[config.mk]
export PLATFORM = ihp-sg13g2
export DESIGN_NAME = nastilite_reg_arbiter_flat
export DESIGN_NICKNAME = d
export VERILOG_FILES = /design/src/rtl/nastilite_pkg.sv /design/src/rtl/nastilite_if.sv /design/src/rtl/nastilite_hold_reg.sv /design/src/rtl/nastilite_reg_arbiter.sv /design/src/flat_wrapper.sv
export SDC_FILE = /design/constraint.sdc
export NUM_CORES = 1
export LEC_CHECK = 0
export ABC_AREA = 1
export BUFFER_PORTS_ARGS = -buffer_cell sg13g2_buf_2
export CORE_ASPECT_RATIO = 1.5
export CORE_UTILIZATION = 31
export DETAILED_ROUTE_END_ITERATION = 10
export SYNTH_ARGS = -nofsm -noshare
export SYNTH_HDL_FRONTEND = slang
export SYNTH_SLANG_ARGS = --single-unit
export TNS_END_PERCENT = 10
[constraint.sdc]
create_clock -name clk -period 1.1 [get_ports clk]
set_input_delay 0.11 -clock clk [delete_from_list [all_inputs] [get_ports clk]]
set_output_delay 0.11 -clock clk [all_outputs]
set_load 0.02 [all_outputs]
[src/rtl/nastilite_pkg.sv]
// Shared types for the NASTI-Lite register front end: response codes and FSM states.
package nastilite_pkg;

  typedef enum logic [1:0] {
    OKAY   = 2'b00,
    EXOKAY = 2'b01,
    SLVERR = 2'b10,
    DECERR = 2'b11
  } resp_t;

  typedef enum logic [1:0] {
    IDLE = 2'b00,
    ACC  = 2'b01,
    RESP = 2'b10
  } state_t;

  // Response returned for an access the register space acknowledged.
  function automatic resp_t ack_resp(input logic err);
    return err ? SLVERR : OKAY;
  endfunction

endpackage

[src/rtl/nastilite_if.sv]
// NASTI-Lite channel bundle (AW, W, B, AR, R) with a slave-side modport.
interface nastilite_if #(
  parameter int ADDR_WIDTH = 3,
  parameter int DATA_WIDTH = 64,
  parameter int USER_WIDTH = 1
);

  logic                    aw_valid;
  logic                    aw_ready;
  logic [ADDR_WIDTH-1:0]   aw_addr;
  logic [2:0]              aw_prot;
  logic [3:0]              aw_qos;
  logic [3:0]              aw_region;
  logic [USER_WIDTH-1:0]   aw_user;

  logic                    w_valid;
  logic                    w_ready;
  logic [DATA_WIDTH-1:0]   w_data;
  logic [DATA_WIDTH/8-1:0] w_strb;
  logic [USER_WIDTH-1:0]   w_user;

  logic                    b_valid;
  logic                    b_ready;
  logic [1:0]              b_resp;
  logic [USER_WIDTH-1:0]   b_user;

  logic                    ar_valid;
  logic                    ar_ready;
  logic [ADDR_WIDTH-1:0]   ar_addr;
  logic [2:0]              ar_prot;
  logic [3:0]              ar_qos;
  logic [3:0]              ar_region;
  logic [USER_WIDTH-1:0]   ar_user;

  logic                    r_valid;
  logic                    r_ready;
  logic [DATA_WIDTH-1:0]   r_data;
  logic [1:0]              r_resp;
  logic [USER_WIDTH-1:0]   r_user;

  modport slave (
    input  aw_valid, aw_addr, aw_prot, aw_qos, aw_region, aw_user,
    output aw_ready,
    input  w_valid, w_data, w_strb, w_user,
    output w_ready,
    output b_valid, b_resp, b_user,
    input  b_ready,
    input  ar_valid, ar_addr, ar_prot, ar_qos, ar_region, ar_user,
    output ar_ready,
    output r_valid, r_data, r_resp, r_user,
    input  r_ready
  );

endinterface

[src/rtl/nastilite_hold_reg.sv]
// One-entry holding register: accepts a beat when empty, keeps it until popped.
// in_ready depends only on local state, so there is no combinational ready path.
module nastilite_hold_reg #(
  parameter int WIDTH = 8
) (
  input  logic             clk,
  input  logic             rst,
  input  logic             en,
  input  logic             in_valid,
  output logic             in_ready,
  input  logic [WIDTH-1:0] in_data,
  input  logic             pop,
  output logic             full,
  output logic [WIDTH-1:0] data
);

  assign in_ready = en && !full;

  // Capture a beat on handshake; release it when the owner pops.
  always_ff @(posedge clk) begin
    // NOTE: non-blocking assignments keep every flop sampling pre-edge values, so ordering here is irrelevant.
    if (rst) begin
      full <= 1'b0;
      data <= '0;
    end else if (in_valid && in_ready) begin
      full <= 1'b1;
      data <= in_data;
    end else if (pop) begin
      full <= 1'b0;
    end
  end

endmodule

[src/rtl/nastilite_reg_arbiter.sv]
// NASTI-Lite slave front end for the controller register space. Buffers one AW, one W
// and one AR beat, arbitrates write vs read round-robin, drives a single-port register
// bus with a bounded wait for reg_ack, and returns the B or R response.
module nastilite_reg_arbiter
  import nastilite_pkg::*;
#(
  parameter int C_NASTI_ADDR_WIDTH = 3,
  parameter int C_NASTI_DATA_WIDTH = 64,
  parameter int NUM_REGS           = 1,
  parameter int TIMEOUT            = 16,
  localparam int STRB_W            = C_NASTI_DATA_WIDTH / 8,
  localparam int IDX_W             = (NUM_REGS > 1) ? $clog2(NUM_REGS) : 1
) (
  input  logic                          clk,
  input  logic                          rst,
  nastilite_if.slave                    s,
  output logic                          reg_req,
  output logic                          reg_we,
  output logic [IDX_W-1:0]              reg_idx,
  output logic [C_NASTI_DATA_WIDTH-1:0] reg_wdata,
  output logic [STRB_W-1:0]             reg_wstrb,
  input  logic [C_NASTI_DATA_WIDTH-1:0] reg_rdata,
  input  logic                          reg_ack,
  input  logic                          reg_err
);

  localparam int AW    = C_NASTI_ADDR_WIDTH;
  localparam int DW    = C_NASTI_DATA_WIDTH;
  localparam int OFFS  = $clog2(STRB_W);
  localparam int CNT_W = $clog2(TIMEOUT);
  localparam logic [CNT_W-1:0] CNT_LAST = CNT_W'(TIMEOUT - 1);

  // Elaboration-time parameter sanity.
  if (DW != 32 && DW != 64) begin : g_bad_dw
    $fatal(1, "nastilite_reg_arbiter: C_NASTI_DATA_WIDTH must be 32 or 64");
  end
  if ($bits(s.w_data) != DW || $bits(s.aw_addr) != AW) begin : g_if_mismatch
    $fatal(1, "nastilite_reg_arbiter: parameters differ from the bound interface");
  end
  if (TIMEOUT < 2) begin : g_bad_timeout
    $fatal(1, "nastilite_reg_arbiter: TIMEOUT must be at least 2");
  end

  state_t              state, state_nxt;
  logic                accept_en;
  logic                grant_we;
  logic                pref_write;
  logic [CNT_W-1:0]    cnt;
  resp_t               resp_q;
  logic [DW-1:0]       rdata_q;

  logic                aw_full, w_full, ar_full;
  logic [AW-1:0]       aw_addr_q, ar_addr_q;
  logic [DW-1:0]       w_data_q;
  logic [STRB_W-1:0]   w_strb_q;
  logic                pop_wr, pop_rd;

  logic                wr_elig, rd_elig, pick_write;
  logic [AW-1:0]       acc_addr, word_idx;
  logic                in_range;
  logic                timeout_hit;
  logic                resp_hs;

  // Sideband fields carry no meaning for the register space.
  logic unused_sideband;
  assign unused_sideband = ^{s.aw_prot, s.aw_qos, s.aw_region, s.aw_user,
                             s.ar_prot, s.ar_qos, s.ar_region, s.ar_user, s.w_user};

  nastilite_hold_reg #(.WIDTH(AW)) u_aw (
    .clk(clk), .rst(rst), .en(accept_en),
    .in_valid(s.aw_valid), .in_ready(s.aw_ready), .in_data(s.aw_addr),
    .pop(pop_wr), .full(aw_full), .data(aw_addr_q)
  );

  nastilite_hold_reg #(.WIDTH(DW + STRB_W)) u_w (
    .clk(clk), .rst(rst), .en(accept_en),
    .in_valid(s.w_valid), .in_ready(s.w_ready), .in_data({s.w_strb, s.w_data}),
    .pop(pop_wr), .full(w_full), .data({w_strb_q, w_data_q})
  );

  nastilite_hold_reg #(.WIDTH(AW)) u_ar (
    .clk(clk), .rst(rst), .en(accept_en),
    .in_valid(s.ar_valid), .in_ready(s.ar_ready), .in_data(s.ar_addr),
    .pop(pop_rd), .full(ar_full), .data(ar_addr_q)
  );

  // Arbitration: the preferred side wins only when both are eligible.
  assign wr_elig    = aw_full && w_full;
  assign rd_elig    = ar_full;
  assign pick_write = wr_elig && (!rd_elig || pref_write);

  // Access decode from the granted side's holding register.
  assign acc_addr    = grant_we ? aw_addr_q : ar_addr_q;
  assign word_idx    = acc_addr >> OFFS;
  assign in_range    = 32'(word_idx) < NUM_REGS;
  assign timeout_hit = (cnt == CNT_LAST);

  assign reg_req   = (state == ACC) && in_range;
  assign reg_we    = grant_we;
  assign reg_idx   = IDX_W'(word_idx);
  assign reg_wdata = w_data_q;
  assign reg_wstrb = w_strb_q;

  assign s.b_valid = (state == RESP) && grant_we;
  assign s.r_valid = (state == RESP) && !grant_we;
  assign s.b_resp  = resp_q;
  assign s.r_resp  = resp_q;
  assign s.r_data  = rdata_q;
  assign s.b_user  = '0;
  assign s.r_user  = '0;

  assign resp_hs = grant_we ? (s.b_valid && s.b_ready) : (s.r_valid && s.r_ready);
  assign pop_wr  = resp_hs && grant_we;
  assign pop_rd  = resp_hs && !grant_we;

  // State register.
  always_ff @(posedge clk) begin
    if (rst) state <= IDLE;
    else     state <= state_nxt;
  end

  // Next-state logic.
  always_comb begin
    // NOTE: assigning the default first means no path leaves state_nxt unassigned, so no latch.
    state_nxt = state;
    case (state)
      IDLE:    if (wr_elig || rd_elig) state_nxt = ACC;
      ACC:     if (!in_range || reg_ack || timeout_hit) state_nxt = RESP;
      RESP:    if (resp_hs) state_nxt = IDLE;
      default: state_nxt = IDLE;
    endcase
  end

  // Grant bookkeeping, wait counter and response capture.
  always_ff @(posedge clk) begin
    if (rst) begin
      accept_en  <= 1'b0;
      grant_we   <= 1'b0;
      pref_write <= 1'b1;
      cnt        <= '0;
      resp_q     <= OKAY;
      rdata_q    <= '0;
    end else begin
      accept_en <= 1'b1;
      case (state)
        IDLE: begin
          if (wr_elig || rd_elig) begin
            grant_we <= pick_write;
            cnt      <= '0;
            if (wr_elig && rd_elig) pref_write <= !pick_write;
          end
        end
        ACC: begin
          if (!in_range) begin
            resp_q  <= DECERR;
            rdata_q <= '0;
          end else if (reg_ack) begin
            resp_q <= ack_resp(reg_err);
            if (!grant_we) rdata_q <= reg_rdata;
          end else if (timeout_hit) begin
            resp_q  <= SLVERR;
            rdata_q <= '0;
          end else begin
            cnt <= cnt + 1'b1;
          end
        end
        default: ;
      endcase
    end
  end

endmodule
[src/flat_wrapper.sv]
// flat-port wrapper written by rule: the top's interface ports become plain ports
module nastilite_reg_arbiter_flat import nastilite_pkg::*;
#(
  parameter int C_NASTI_ADDR_WIDTH = 3,
  parameter int C_NASTI_DATA_WIDTH = 64,
  parameter int NUM_REGS           = 1,
  parameter int TIMEOUT            = 16,
  localparam int STRB_W            = C_NASTI_DATA_WIDTH / 8,
  localparam int IDX_W             = (NUM_REGS > 1) ? $clog2(NUM_REGS) : 1
)
  (clk, rst, reg_req, reg_we, reg_idx, reg_wdata, reg_wstrb, reg_rdata, reg_ack, reg_err, s_aw_valid, s_aw_addr, s_aw_prot, s_aw_qos, s_aw_region, s_aw_user, s_aw_ready, s_w_valid, s_w_data, s_w_strb, s_w_user, s_w_ready, s_b_valid, s_b_resp, s_b_user, s_b_ready, s_ar_valid, s_ar_addr, s_ar_prot, s_ar_qos, s_ar_region, s_ar_user, s_ar_ready, s_r_valid, s_r_data, s_r_resp, s_r_user, s_r_ready);
  nastilite_if s_i ();
  input  logic clk;
  input  logic rst;
  output logic reg_req;
  output logic reg_we;
  output logic [IDX_W-1:0] reg_idx;
  output logic [C_NASTI_DATA_WIDTH-1:0] reg_wdata;
  output logic [STRB_W-1:0] reg_wstrb;
  input  logic [C_NASTI_DATA_WIDTH-1:0] reg_rdata;
  input  logic reg_ack;
  input  logic reg_err;
  input wire logic [$bits(s_i.aw_valid)-1:0] s_aw_valid;
  input wire logic [$bits(s_i.aw_addr)-1:0] s_aw_addr;
  input wire logic [$bits(s_i.aw_prot)-1:0] s_aw_prot;
  input wire logic [$bits(s_i.aw_qos)-1:0] s_aw_qos;
  input wire logic [$bits(s_i.aw_region)-1:0] s_aw_region;
  input wire logic [$bits(s_i.aw_user)-1:0] s_aw_user;
  output wire logic [$bits(s_i.aw_ready)-1:0] s_aw_ready;
  input wire logic [$bits(s_i.w_valid)-1:0] s_w_valid;
  input wire logic [$bits(s_i.w_data)-1:0] s_w_data;
  input wire logic [$bits(s_i.w_strb)-1:0] s_w_strb;
  input wire logic [$bits(s_i.w_user)-1:0] s_w_user;
  output wire logic [$bits(s_i.w_ready)-1:0] s_w_ready;
  output wire logic [$bits(s_i.b_valid)-1:0] s_b_valid;
  output wire logic [$bits(s_i.b_resp)-1:0] s_b_resp;
  output wire logic [$bits(s_i.b_user)-1:0] s_b_user;
  input wire logic [$bits(s_i.b_ready)-1:0] s_b_ready;
  input wire logic [$bits(s_i.ar_valid)-1:0] s_ar_valid;
  input wire logic [$bits(s_i.ar_addr)-1:0] s_ar_addr;
  input wire logic [$bits(s_i.ar_prot)-1:0] s_ar_prot;
  input wire logic [$bits(s_i.ar_qos)-1:0] s_ar_qos;
  input wire logic [$bits(s_i.ar_region)-1:0] s_ar_region;
  input wire logic [$bits(s_i.ar_user)-1:0] s_ar_user;
  output wire logic [$bits(s_i.ar_ready)-1:0] s_ar_ready;
  output wire logic [$bits(s_i.r_valid)-1:0] s_r_valid;
  output wire logic [$bits(s_i.r_data)-1:0] s_r_data;
  output wire logic [$bits(s_i.r_resp)-1:0] s_r_resp;
  output wire logic [$bits(s_i.r_user)-1:0] s_r_user;
  input wire logic [$bits(s_i.r_ready)-1:0] s_r_ready;
  assign s_i.aw_valid = s_aw_valid;
  assign s_i.aw_addr = s_aw_addr;
  assign s_i.aw_prot = s_aw_prot;
  assign s_i.aw_qos = s_aw_qos;
  assign s_i.aw_region = s_aw_region;
  assign s_i.aw_user = s_aw_user;
  assign s_aw_ready = s_i.aw_ready;
  assign s_i.w_valid = s_w_valid;
  assign s_i.w_data = s_w_data;
  assign s_i.w_strb = s_w_strb;
  assign s_i.w_user = s_w_user;
  assign s_w_ready = s_i.w_ready;
  assign s_b_valid = s_i.b_valid;
  assign s_b_resp = s_i.b_resp;
  assign s_b_user = s_i.b_user;
  assign s_i.b_ready = s_b_ready;
  assign s_i.ar_valid = s_ar_valid;
  assign s_i.ar_addr = s_ar_addr;
  assign s_i.ar_prot = s_ar_prot;
  assign s_i.ar_qos = s_ar_qos;
  assign s_i.ar_region = s_ar_region;
  assign s_i.ar_user = s_ar_user;
  assign s_ar_ready = s_i.ar_ready;
  assign s_r_valid = s_i.r_valid;
  assign s_r_data = s_i.r_data;
  assign s_r_resp = s_i.r_resp;
  assign s_r_user = s_i.r_user;
  assign s_i.r_ready = s_r_ready;
  nastilite_reg_arbiter #(.C_NASTI_ADDR_WIDTH(C_NASTI_ADDR_WIDTH), .C_NASTI_DATA_WIDTH(C_NASTI_DATA_WIDTH), .NUM_REGS(NUM_REGS), .TIMEOUT(TIMEOUT)) u_core (.clk(clk), .rst(rst), .s(s_i), .reg_req(reg_req), .reg_we(reg_we), .reg_idx(reg_idx), .reg_wdata(reg_wdata), .reg_wstrb(reg_wstrb), .reg_rdata(reg_rdata), .reg_ack(reg_ack), .reg_err(reg_err));
endmodule
=== Word-level counts from Yosys, hierarchy flattened ===
Index checks and enable logic that the tools add are counted.

* Memories kept: 0
* Memory bits (read-only): 0
* Logic and storage cells: 77
* Bits in latches: 0
* Memory bits (writable): 0
* Input bits: 176
* Flip-flop bits (word level): 150

* Shift operators: 0
* Multipliers: 0
* Equal/unequal tests: 9
* $add $sub $neg: 1
* Magnitude comparators: 0
* Reductions and logical operators: 35
* Bitwise logic cells: 0
* Mux-type cells: 21
* Div/mod/pow operators: 0

{| class="wikitable"
|+ Operators with widths
! operator !! count
|-
| $mux W64 || 3
|-
| $logic_and A1 B1 Y1 || 15
|-
| $mux W2 || 6
|-
| $mux W4 || 3
|-
| $reduce_bool A2 Y1 || 5
|-
| $reduce_and A3 Y1 || 3
|-
| $ne A2 B2 Y1 const B || 4
|-
| $pmux W4 S2 || 1
|-
| $mux W1 || 7
|-
| $pmux W2 S3 || 1
|-
| $logic_not A1 Y1 || 5
|-
| $add A4 B1 Y4 const B || 1
|-
| $eq A4 B4 Y1 const B || 1
|-
| $ne A2 B1 Y1 const B || 2
|-
| $reduce_and A2 Y1 || 2
|-
| $reduce_and A4 Y1 || 1
|-
| $logic_or A1 B1 Y1 || 3
|-
| $eq A2 B1 Y1 const B || 1
|-
| $eq A2 B2 Y1 const B || 1
|-
| $logic_not A2 Y1 || 1
|}

=== Longest topological paths before layout ===
Gate-level depths: netlist of run 1.

* Word-level depth: 7
* Mapped depth: 10
* Depth with buffers taken out: 8

=== Hierarchy ===
A second synthesis of run 1 with hierarchy kept.

* Cells, all modules: 1104
* Area, all modules: 16385.8 sq um

{| class="wikitable"
|+ By module, submodules not included
! module !! cells each !! seq. area each (sq um) !! instances !! area an instance (sq um)
|-
| nastilite_hold_reg at u_core.u_w || 544 || 3576.2 || 1 || 8226.5
|-
| nastilite_reg_arbiter || 502 || 3625.2 || 1 || 7353.8
|-
| nastilite_hold_reg at u_core.u_ar ... || 29 || 196.0 || 2 || 402.8
|}

=== Least setup slack after synthesis of run 1 ===
No wires, ideal clock.

* Kind: register -> register
* Start: register u_core.accept_en
* End: register u_core.u_w.data[25]
* Setup slack: 0.132 ns
* Arrival time: 0.844 ns
* Cell stages (with the launch flop): 8
* Clock period less this slack: 0.968 ns
* Cells stage by stage: dfrbpq_1 -> inv_1 -> nor2_1 -> nand2_1 -> buf_4 -> buf_2 -> buf_2 -> a21oi_1

* Longest elaborated chain between the ends: 2

{| class="wikitable"
|+ Ends and longest elaborated chain
! item !! line !! text
|-
| start, declared || nastilite_reg_arbiter.sv:45 || <nowiki>logic accept_en;</nowiki>
|-
| start signal, assigned || nastilite_reg_arbiter.sv:137 || <nowiki>accept_en <= 1'b0;</nowiki>
|-
| start signal, assigned || nastilite_reg_arbiter.sv:144 || <nowiki>accept_en <= 1'b1;</nowiki>
|-
| $logic_and A1 B1 Y1 || nastilite_hold_reg.sv:17 || <nowiki>assign in_ready = en && !full;</nowiki>
|-
| named net s_w_ready || flat_wrapper.sv:34 || <nowiki>output wire logic [$bits(s_i.w_ready)-1:0] s_w_ready;</nowiki>
|-
| $logic_and A1 B1 Y1 || nastilite_hold_reg.sv:25 || <nowiki>end else if (in_valid && in_ready) begin</nowiki>
|-
| end signal, assigned || nastilite_hold_reg.sv:27 || <nowiki>data <= in_data;</nowiki>
|-
| end, declared || nastilite_hold_reg.sv:14 || <nowiki>output logic [WIDTH-1:0] data</nowiki>
|}

The timed path passes the listed nets, and every way through them passes these cells.
A chain may end at the register's enable or synchronous reset.

=== Final worst setup path of run 1 ===
* Start: register u_core.cnt[0]
* End: register u_core.rdata_q[5], in the netlist u_core.s.r_data[5]

* Longest elaborated chain between the ends: 3

{| class="wikitable"
|+ Ends and longest elaborated chain
! item !! line !! text
|-
| start, declared || nastilite_reg_arbiter.sv:48 || <nowiki>logic [CNT_W-1:0] cnt;</nowiki>
|-
| start signal, assigned || nastilite_reg_arbiter.sv:164 || <nowiki>cnt <= cnt + 1'b1;</nowiki>
|-
| $eq A4 B4 Y1 || nastilite_reg_arbiter.sv:96 || <nowiki>assign timeout_hit = (cnt == CNT_LAST);</nowiki>
|-
| $reduce_bool A2 Y1 (no line) || - ||
|-
| $reduce_and A3 Y1 (no line) || - ||
|-
| end signal, assigned || nastilite_reg_arbiter.sv:159 || <nowiki>if (!grant_we) rdata_q <= reg_rdata;</nowiki>
|-
| end, declared || nastilite_reg_arbiter.sv:50 || <nowiki>logic [DW-1:0] rdata_q;</nowiki>
|}

No other way between the ends.

==> results of run 1 <==
worst max-delay path, cell delays in order, from the launching register on:
cell and delay, ns:
dfrbpq_1 0.18, nand2_2 0.06, nor2b_2 0.06, nand2_2 0.06
nand2_2 0.05, buf_2 0.08, buf_8 0.08, buf_16 0.08
buf_4 0.10, nand4_1 0.09, nand2_1 0.07, nor2_2 0.04
state kept, by name, summed over array words and instances (netlist names):
register,cells
u_core.u_w.data,72
u_core.s.r_data,64
u_core.cnt,4
u_core.state,2
u_core.accept_en,1
u_core.pref_write,1
u_core.reg_we,1
u_core.s.b_resp,1
u_core.u_ar.full,1
u_core.u_aw.full,1
u_core.u_w.full,1
layout make-up:
type                       instances  area, µm²
fill                            2308      20150
tie                              154       1118
clock buffer                      49       1504
timing repair buffer             511       5681
sequential                       149       7299
multi-input combinational        526       4552
inverter                          82      446.3
clock inverter                    11      59.88
cells in the mapped netlist (4+ instances only):
| library cell | number | area (µm²) |
|---|---|---|
| buf_2 | 17 | 154.2 |
| dfrbpq_1 | 149 | 7299 |
| a21oi_1 | 84 | 762.0 |
| nor3_1 | 5 | 45.36 |
| buf_1 | 49 | 355.6 |
| nand2_1 | 146 | 1060 |
| nand2_2 | 4 | 43.55 |
| nand3_1 | 6 | 54.43 |
| inv_1 | 82 | 446.3 |
| o21ai_1 | 73 | 662.3 |
| nand4_1 | 65 | 707.6 |
| nor2_1 | 137 | 994.3 |
| buf_8 | 8 | 188.7 |
routing by layer:
metal,track usage [%],share of wire [%],vias to the layer above
Metal1,-,-,3957
Metal2,19.46,53,3276
Metal3,12.71,45,97
Metal4,0.01514,1.2,0
Metal5,0,0,-
cells by family (layout without fill, tap and decap cells):
family / Yosys count / after routing
flops: 149 / 149
other cells: 2 / 154
buf+inv: 158 / 653
simple gates: 369 / 369
compound gates: 157 / 157
worst paths after layout:
kind,start,end,cells after the start
worst max-delay path,u_core.cnt[0]$_SDFFE_PP0P_,u_core.s.r_data[5]$_SDFFE_PP0P_,11
worst min-delay path,reg_rdata[54],u_core.s.r_data[54]$_SDFFE_PP0P_,5
worst max register to register,u_core.cnt[0]$_SDFFE_PP0P_,u_core.s.r_data[5]$_SDFFE_PP0P_,11
worst min register to register,u_core.u_w.data[34]$_SDFFE_PP0P_,u_core.u_w.data[34]$_SDFFE_PP0P_,2
power groups by stage:
stage               sequential, mW  combinational (mW)  clock [mW]
finish                        7.83                1.66        6.29
floorplan                     8.02               0.568           0
CTS                           7.82                1.56        6.40
detailed placement            7.88                1.37           0
global placement              7.88                1.36           0
global route                  7.85                1.81        6.67
cells in the final DEF, fill, tap and decap left out, drive strengths merged:
master and n:
tiehi 149, nor2 137, nand4 65, nor2b 3, dfrbpq 149, dlygate4sd3 78
nand2 150, and2 1, nand3b 1, nor3 5, inv 93, tielo 5
nand3 6, buf 482, o21ai 73, and3 1, a21oi 84
repair_timing:
action / 4_1_cts / 5_1_grt
resized for setup: 7 / 79
endpoints found under the hold margin: 77 / 0
cloned: 0 / 0
hold buffers: 78 / 0
endpoints found under the setup margin: 31 / 71
pin swaps: 0 / 37
setup buffers: 1 / 3
==> qor.yml, run 1 <==
floorplanning:
  coreArea_um2: 40810
  pin_count: 326
  row_count: 65
  dieArea_um2: 57360
  tap-cell-count: 0
  start_util_pct: 31.58
  die_y_um: 284.7
  dieWidth_um: 201.5
sta:
  fin_crit_sh_pct: 98.81
  slew_violations: 0
  worstMarginPinSlew_ns: 0.2528
  min_period_ns: 1.087
  finalHoldViolCount: 0
  hold_ws_ns: 0.04257
  setup_viol: 0
  fmax_mhz: 920.0
  setup_tns_ns: 0
  skew_ns: 0.005168
  fin_ws_ns: 0.01309
  rsz0062_at_grt: "true"
  drv_fanout: 1
  slew_headroom_pct: 89.92
cells_and_area:
  antennaDiodeCount: 0
  fin_nets: 1649
  drive_above_1_share_pct: 30.70
  fin_util_pct: 50.63
  final_cell_count_no_fill: 1482
  stdcell_area_um2: 20660
  synthToLayoutAreaGrowth_pct: 60.34
power:
  switching_share_pct: 18.57
  clkPwrFrac_pct: 39.9
  p_leak_nw: 1428
  powerDensity_nw_per_um2: 763.7
  combPwrFrac_pct: 10.5
  finalPower_mw: 15.78
  p_int_mw: 12.85
  p_sw_mw: 2.931
  peakVddDrop_mv: 7.513
  pwr-share-seq_pct: 49.6
worst_setup_path:
  r2r_slack_ns: 0.01
  critPathArrivalTime_ns: 1.34
  cp_max_fo: 8
  start_kind: "register"
  cp.required_ns: 1.36
  end_kind: "register"
  path_class: "reg2reg"
placed_design:
  port_buffers: 289
  dp_hpwl_mm: 26.16
  place_congestion: 0.5936
  place_area_um2: 17300
  dp.cells: 1340
  dp_slack_ns: -0.01684
cts:
  cts_tree: "built"
  cts_made_buffers: 49
  clk_pin_slew_ns: 0.03
  clkLatencyLatePin_ns: 0.37
  cts_root_buf: "buf_8"
  clockBufferDepth: 3
  clkSinkCount: 149
  h-tree-depth: 5
yosys:
  synth-xor-area-share_pct: 0
  synthesis.area_um2: 12890
  synth_compound_area_share_pct: 11.05
  syn_inst: 835
  yosys_register_bits: 149
  seq_area_frac_synth_pct: 56.65
  syn_avg_cell_area_um2: 15.43
  synth.distinct_cells: 21
  synth_ff_type: "dfrbpq_1"
  synth-simple-area-share_pct: 23.08
  yosysWarnings: 1
  muxShareOfSynthArea_pct: 0
  synth_comb_area_leader: "simple AND/OR/NAND/NOR gates"
job:
  drv_cap: 0
global_route:
  overflow: 0
  antenna_found_initial: 0
  grt_pass1_vias: 7559
  grt_pass1_wl_mm: 51.92
  grt_max_degree: 17
  grt_usage_pct: 7.907
detailed_routing:
  drc_errors: 0
  ant_nets: 0
  drt-metal2-wl_mm: 18.59
  first_iter_violations: 297
  post_drt_wl_per_cell_um: 23.45
  vias_per_cell: 4.946
  metal3_length_mm: 15.76
  drt-total-wl_mm: 34.75
  dr.pass1.iters: 7
  wl_metal4_um: 400
  vias: 7330
run_status:
  violations: "fanout limit"
  status: "finished with violations"
min_path:
  hp-class: "in2reg"
No activity file was read; power rests on OpenSTA's default activity.
==> run 2, diff against run 1 <==
--- a/config.mk
+++ b/config.mk
@@ -6,10 +6,12 @@
 export NUM_CORES = 1
 export LEC_CHECK = 0
 export ABC_AREA = 1
-export BUFFER_PORTS_ARGS = -buffer_cell sg13g2_buf_2
 export CORE_ASPECT_RATIO = 1.5
 export CORE_UTILIZATION = 31
 export DETAILED_ROUTE_END_ITERATION = 10
+export DONT_BUFFER_PORTS = 1
+export MAX_ROUTING_LAYER = Metal4
+export SETUP_SLACK_MARGIN = 0.15
 export SYNTH_ARGS = -nofsm -noshare
 export SYNTH_HDL_FRONTEND = slang
 export SYNTH_SLANG_ARGS = --single-unit
==> qor.yml, run 2 (synthesis gave the netlist of run 1 again) <==
detailed_routing:
  wl_metal4_mm: 1.919
  drt-total-wl_mm: 38.12
  metal3_length_mm: 16.54
  dr.pass1.iters: 5
  vias: 7377
  vias_per_cell: 5.618
  first_iter_violations: 479
  ant_nets: 0
  drc_errors: 0
  dr.max_layer_used: "Metal4"
  drt-metal2-wl_mm: 19.66
  post_drt_wl_per_cell_um: 29.03
floorplanning:
  pin_count: 326
  dieWidth_um: 201.5
  row_count: 65
  dieArea_um2: 57360
  tap-cell-count: 0
  die_y_um: 284.7
  start_util_pct: 31.58
  coreArea_um2: 40810
worst_setup_path:
  cp_max_fo: 7
  worstSetupStartpoint: "u_core.cnt[1]$_SDFFE_PP0P_"
  r2r_end: "u_core.s.r_data[38]$_SDFFE_PP0P_"
  path_class: "reg2reg"
  r2r_slack_ns: 0.02
  cp.required_ns: 1.36
  end_kind: "register"
  reg2reg_from: "u_core.cnt[1]$_SDFFE_PP0P_"
  critPathArrivalTime_ns: 1.34
  r2r_cells: 10
  start_kind: "register"
  worstSetupEndpoint: "u_core.s.r_data[38]$_SDFFE_PP0P_"
cts:
  clk_pin_slew_ns: 0.03
  cts_tree: "built"
  clockBufferDepth: 3
  cts_root_buf: "buf_8"
  clkSinkCount: 149
  clkLatencyLatePin_ns: 0.38
  cts_made_buffers: 49
  h-tree-depth: 5
sta:
  fin_ws_ns: 0.01828
  drv_fanout: 1
  rsz0062_at_grt: "true"
  hold_ws_ns: 0.007756
  fmax_mhz: 924.5
  fin_crit_sh_pct: 98.34
  worstMarginPinSlew_ns: 0.3232
  setup_tns_ns: 0
  min_period_ns: 1.082
  slew_violations: 0
  skew_ns: 0.006096
  finalHoldViolCount: 0
  slew_headroom_pct: 87.11
  setup_viol: 0
run_status:
  status: "finished with violations"
  violations: "fanout limit"
cells_and_area:
  largest-register: "u_core.u_w.data"
  fill_cells: 2038
  seq_area_um2: 7307
  fin_nets: 1480
  multi_input_area_um2: 4599
  largest_reg_flops: 72
  final_cell_count_no_fill: 1313
  mostFrequentLayoutCell: "dlygate4sd3_1"
  final_cell_mix: "dlygate4sd3_1 (196), tiehi (149), dfrbpq_1 (145), nand2_1 (142), nor2_1 (92)"
  antennaDiodeCount: 0
  drive_above_1_share_pct: 15.92
  synthToLayoutAreaGrowth_pct: 64.93
power:
  peakVddDrop_mv: 12.18
  powerDensity_nw_per_um2: 754.1
  finalPower_mw: 16.03
  p_leak_nw: 1467
min_path:
  hold_path_depth: 4
  hp-class: "in2reg"
  worstHoldStart: "reg_ack"
global_route:
  grt_max_degree: 67
  grt_usage_pct: 11.08
  grt_pass1_vias: 7176
  grt_pass1_wl_mm: 52.26
  overflow: 0
  antenna_found_initial: 0
placed_design:
  dp_hpwl_mm: 24.33
  place_congestion: 0.7520
  port_buffers: 0
  dp_slack_ns: -0.08821
  dp.cells: 1041
job:
  drv_cap: 0
## run 2: critical path, cell delays in order (launching register included)
cell	delay, ns
dfrbpq_1	0.19
nand2_2	0.07
nor2b_2	0.06
nand2_2	0.06
nand2_2	0.05
buf_8	0.10
buf_8	0.09
buf_2	0.09
nand4_1	0.12
nand2_1	0.08
nor2_1	0.05
## run 2: cell type report
cell class                      count  share of cell area, %
Sequential cell                   149                  34.38
Timing Repair Buffer              342                  29.22
Multi-Input combinational cell    526                  21.64
Clock buffer                       49                  7.078
Tie cell                          154                  5.259
Inverter                           82                  2.143
Clock inverter                     11                 0.2817
## run 2: per-stage QoR
step                util, %  cell area (µm²)
global placement      35.62            14540
CTS                   48.27            19700
global route          52.08            21250
finish                52.08            21250
detailed placement    35.66            14550
floorplan                 -            13990
## run 2: how the worst min path moves through the flow
stage / end / slack (ns)
global route: u_core.s.r_data[43]$_SDFFE_PP0P_ / 0.008
floorplan: u_core.u_ar.full$_SDFFE_PP0P_ / 0.22
CTS: u_core.s.r_data[2]$_SDFFE_PP0P_ / 0.001
detailed placement: u_core.u_ar.full$_SDFFE_PP0P_ / 0.17
finish: u_core.s.r_data[2]$_SDFFE_PP0P_ / 0.008
global placement: u_core.u_ar.full$_SDFFE_PP0P_ / 0.17
## run 2: metal layers
metal	up-vias	GRT usage (%)
Metal1	3628	-
Metal2	3453	19.86
Metal3	296	12.72
Metal4	0	0.2801
Metal5	-	-
## run 2: repair_timing
item / CTS / global route
setup endpoints to repair: 115 / 152
gates cloned: 0 / 0
setup buffers: 9 / 6
hold buffers: 194 / 2
gates resized for setup: 47 / 164
hold endpoints to repair: 147 / 2
pin swaps: 10 / 115
## run 2: where the power goes
| part | internal, mW | switching (mW) | total (mW) |
|---|---|---|---|
| clock network | 4.34 | 1.97 | 6.32 |
| registers | 7.72 | 0.334 | 8.06 |
| logic | 0.961 | 0.690 | 1.65 |
==> run 3, diff against run 2 <==
--- a/config.mk
+++ b/config.mk
@@ -6,11 +6,14 @@
 export NUM_CORES = 1
 export LEC_CHECK = 0
 export ABC_AREA = 1
+export CELL_PAD_IN_SITES_DETAIL_PLACEMENT = 1
+export CELL_PAD_IN_SITES_GLOBAL_PLACEMENT = 2
 export CORE_ASPECT_RATIO = 1.5
-export CORE_UTILIZATION = 31
+export CORE_UTILIZATION = 37
 export DETAILED_ROUTE_END_ITERATION = 10
 export DONT_BUFFER_PORTS = 1
 export MAX_ROUTING_LAYER = Metal4
+export PLACE_DENSITY_LB_ADDON = 0.1
 export SETUP_SLACK_MARGIN = 0.15
 export SYNTH_ARGS = -nofsm -noshare
 export SYNTH_HDL_FRONTEND = slang
==> qor.yml, run 3 (synthesis gave the netlist of run 1 again) <==
cts:
  clkLatencyLatePin_ns: 0.37
  cts_root_buf: "buf_8"
  clk_pin_slew_ns: 0.03
  clkSinkCount: 149
  cts_tree: "built"
  cts_made_buffers: 49
  h-tree-depth: 5
  clockBufferDepth: 3
global_route:
  grt_pass1_vias: 7305
  antenna_found_initial: 0
  grt_pass1_wl_mm: 54.77
  grt_max_degree: 67
  grt_usage_pct: 13.51
  overflow: 0
power:
  combPwrFrac_pct: 10.1
  p_int_mw: 13.00
  clkPwrFrac_pct: 39.5
  switching_share_pct: 18.68
  p_leak_nw: 929.4
  powerDensity_nw_per_um2: 765.6
  peakVddDrop_mv: 21.60
  pwr-share-seq_pct: 50.4
  p_sw_mw: 2.986
worst_setup_path:
  critPathArrivalTime_ns: 1.31
  path_class: "reg2reg"
  cp_max_fo: 7
  start_kind: "register"
  end_kind: "register"
  cp.required_ns: 1.34
detailed_routing:
  first_iter_violations: 342
  dr.pass1.iters: 4
  vias: 6999
  drt-total-wl_mm: 38.39
  drc_errors: 0
  ant_nets: 0
  post_drt_wl_per_cell_um: 29.92
  vias_per_cell: 5.455
sta:
  rsz0062_at_grt: "true"
  skew_ns: 0.005014
  drv_fanout: 1
  slew_violations: 0
  setup_viol: 0
  fmax_mhz: 931.9
  fin_crit_sh_pct: 97.55
  min_period_ns: 1.073
  finalHoldViolCount: 1
  hold_ws_ns: -0.002468
  slew_headroom_pct: 91.41
  worstMarginPinSlew_ns: 0.2155
placed_design:
  dp_hpwl_mm: 26.00
  port_buffers: 0
  place_area_um2: 14650
  place_congestion: 0.7299
  dp.cells: 1033
cells_and_area:
  final_cell_count_no_fill: 1283
  drive_above_1_share_pct: 17.93
  antennaDiodeCount: 0
  stdcell_area_um2: 20880
  fin_util_pct: 60.69
  synthToLayoutAreaGrowth_pct: 62.01
  mostFrequentLayoutCell: "dlygate4sd3_1"
  final_cell_mix: "dlygate4sd3_1 (151), tiehi (149), nand2_1 (144), dfrbpq_1 (143), inv_1 (90)"
  largest-register: "u_core.u_w.data"
  largest_reg_flops: 72
  fin_nets: 1450
run_status:
  violations: "hold timing, fanout limit"
  status: "finished with violations"
floorplanning:
  coreArea_um2: 34400
  dieArea_um2: 49380
  pin_count: 326
  start_util_pct: 37.46
  row_count: 60
  dieWidth_um: 187.4
  die_y_um: 263.6
  tap-cell-count: 0
job:
  drv_cap: 0
min_path:
  hp-class: "in2reg"
## run 3: power groups by stage
stage,combinational [mW],clock [mW],sequential [mW]
floorplan,0.568,0,8.02
global placement,0.766,0,8.11
detailed placement,0.800,0,8.12
CTS,1.22,6.39,8.06
global route,1.74,6.67,8.09
finish,1.61,6.31,8.06
## run 3: layout make-up
class                   count  area [µm²]
clock buffers              49        1504
clock inverters            11       59.88
fillers                  2125       13520
inverters                  82       459.0
multi-input cells         526        4641
flip-flops and latches    149        7310
tie cells                 154        1118
repair buffers            312        5784
## run 3: through the flow
step | setup TNS (ns) | hold slack (ns) | total power, mW | setup slack (ns)
after floorplan | 0 | 0.2245 | 8.590 | 0.1639
after global placement | 0 | 0.1711 | 8.878 | 0.03212
after detailed placement | 0 | 0.1701 | 8.917 | 0.007496
after CTS | 0 | 0.0008675 | 15.67 | 0.04673
after global routing | -0.5220 | 0.007651 | 16.50 | -0.02829
final | 0 | -0.002468 | 15.98 | 0.02691
## run 3: repair_timing
action                                 in CTS  in global routing
endpoints found under the hold margin     141                  0
setup endpoints to repair                 129                150
gates resized for setup                    48                188
pin swaps                                  19                118
setup buffers                              16                 22
hold buffers                              151                  0
## run 3: per-layer routing
metal   up-vias  routed length (µm)  track usage [%]
Metal2     3313               21380            25.35
Metal3      110               16100            14.76
Metal1     3576                   -                -
Metal4        0                 910          0.01818
Metal5        -                   0                -
## run 3: path summary, 6_finish.rpt
kind,start,to,slack (ns),cells past startpoint
worst max-delay path,u_core.cnt[1]$_SDFFE_PP0P_,u_core.s.r_data[61]$_SDFFE_PP0P_,0.03,11
worst max register to register,u_core.cnt[1]$_SDFFE_PP0P_,u_core.s.r_data[61]$_SDFFE_PP0P_,0.03,11
worst min register to register,u_core.s.b_resp[1]$_SDFFE_PP0P_,u_core.s.b_resp[1]$_SDFFE_PP0P_,0.30,2
worst min-delay path,reg_ack,u_core.s.r_data[60]$_SDFFE_PP0P_,-0.002,4
## run 3: critical path, stage by stage (launching register included)
cell and delay [ns]:
dfrbpq_2 0.18, nand2_2 0.06, nor2b_2 0.07, nand2_2 0.07
nand2_2 0.06, nand2_2 0.06, nor2b_2 0.07, buf_8 0.12
buf_16 0.09, buf_16 0.07, nor2_2 0.03, nor2_2 0.07
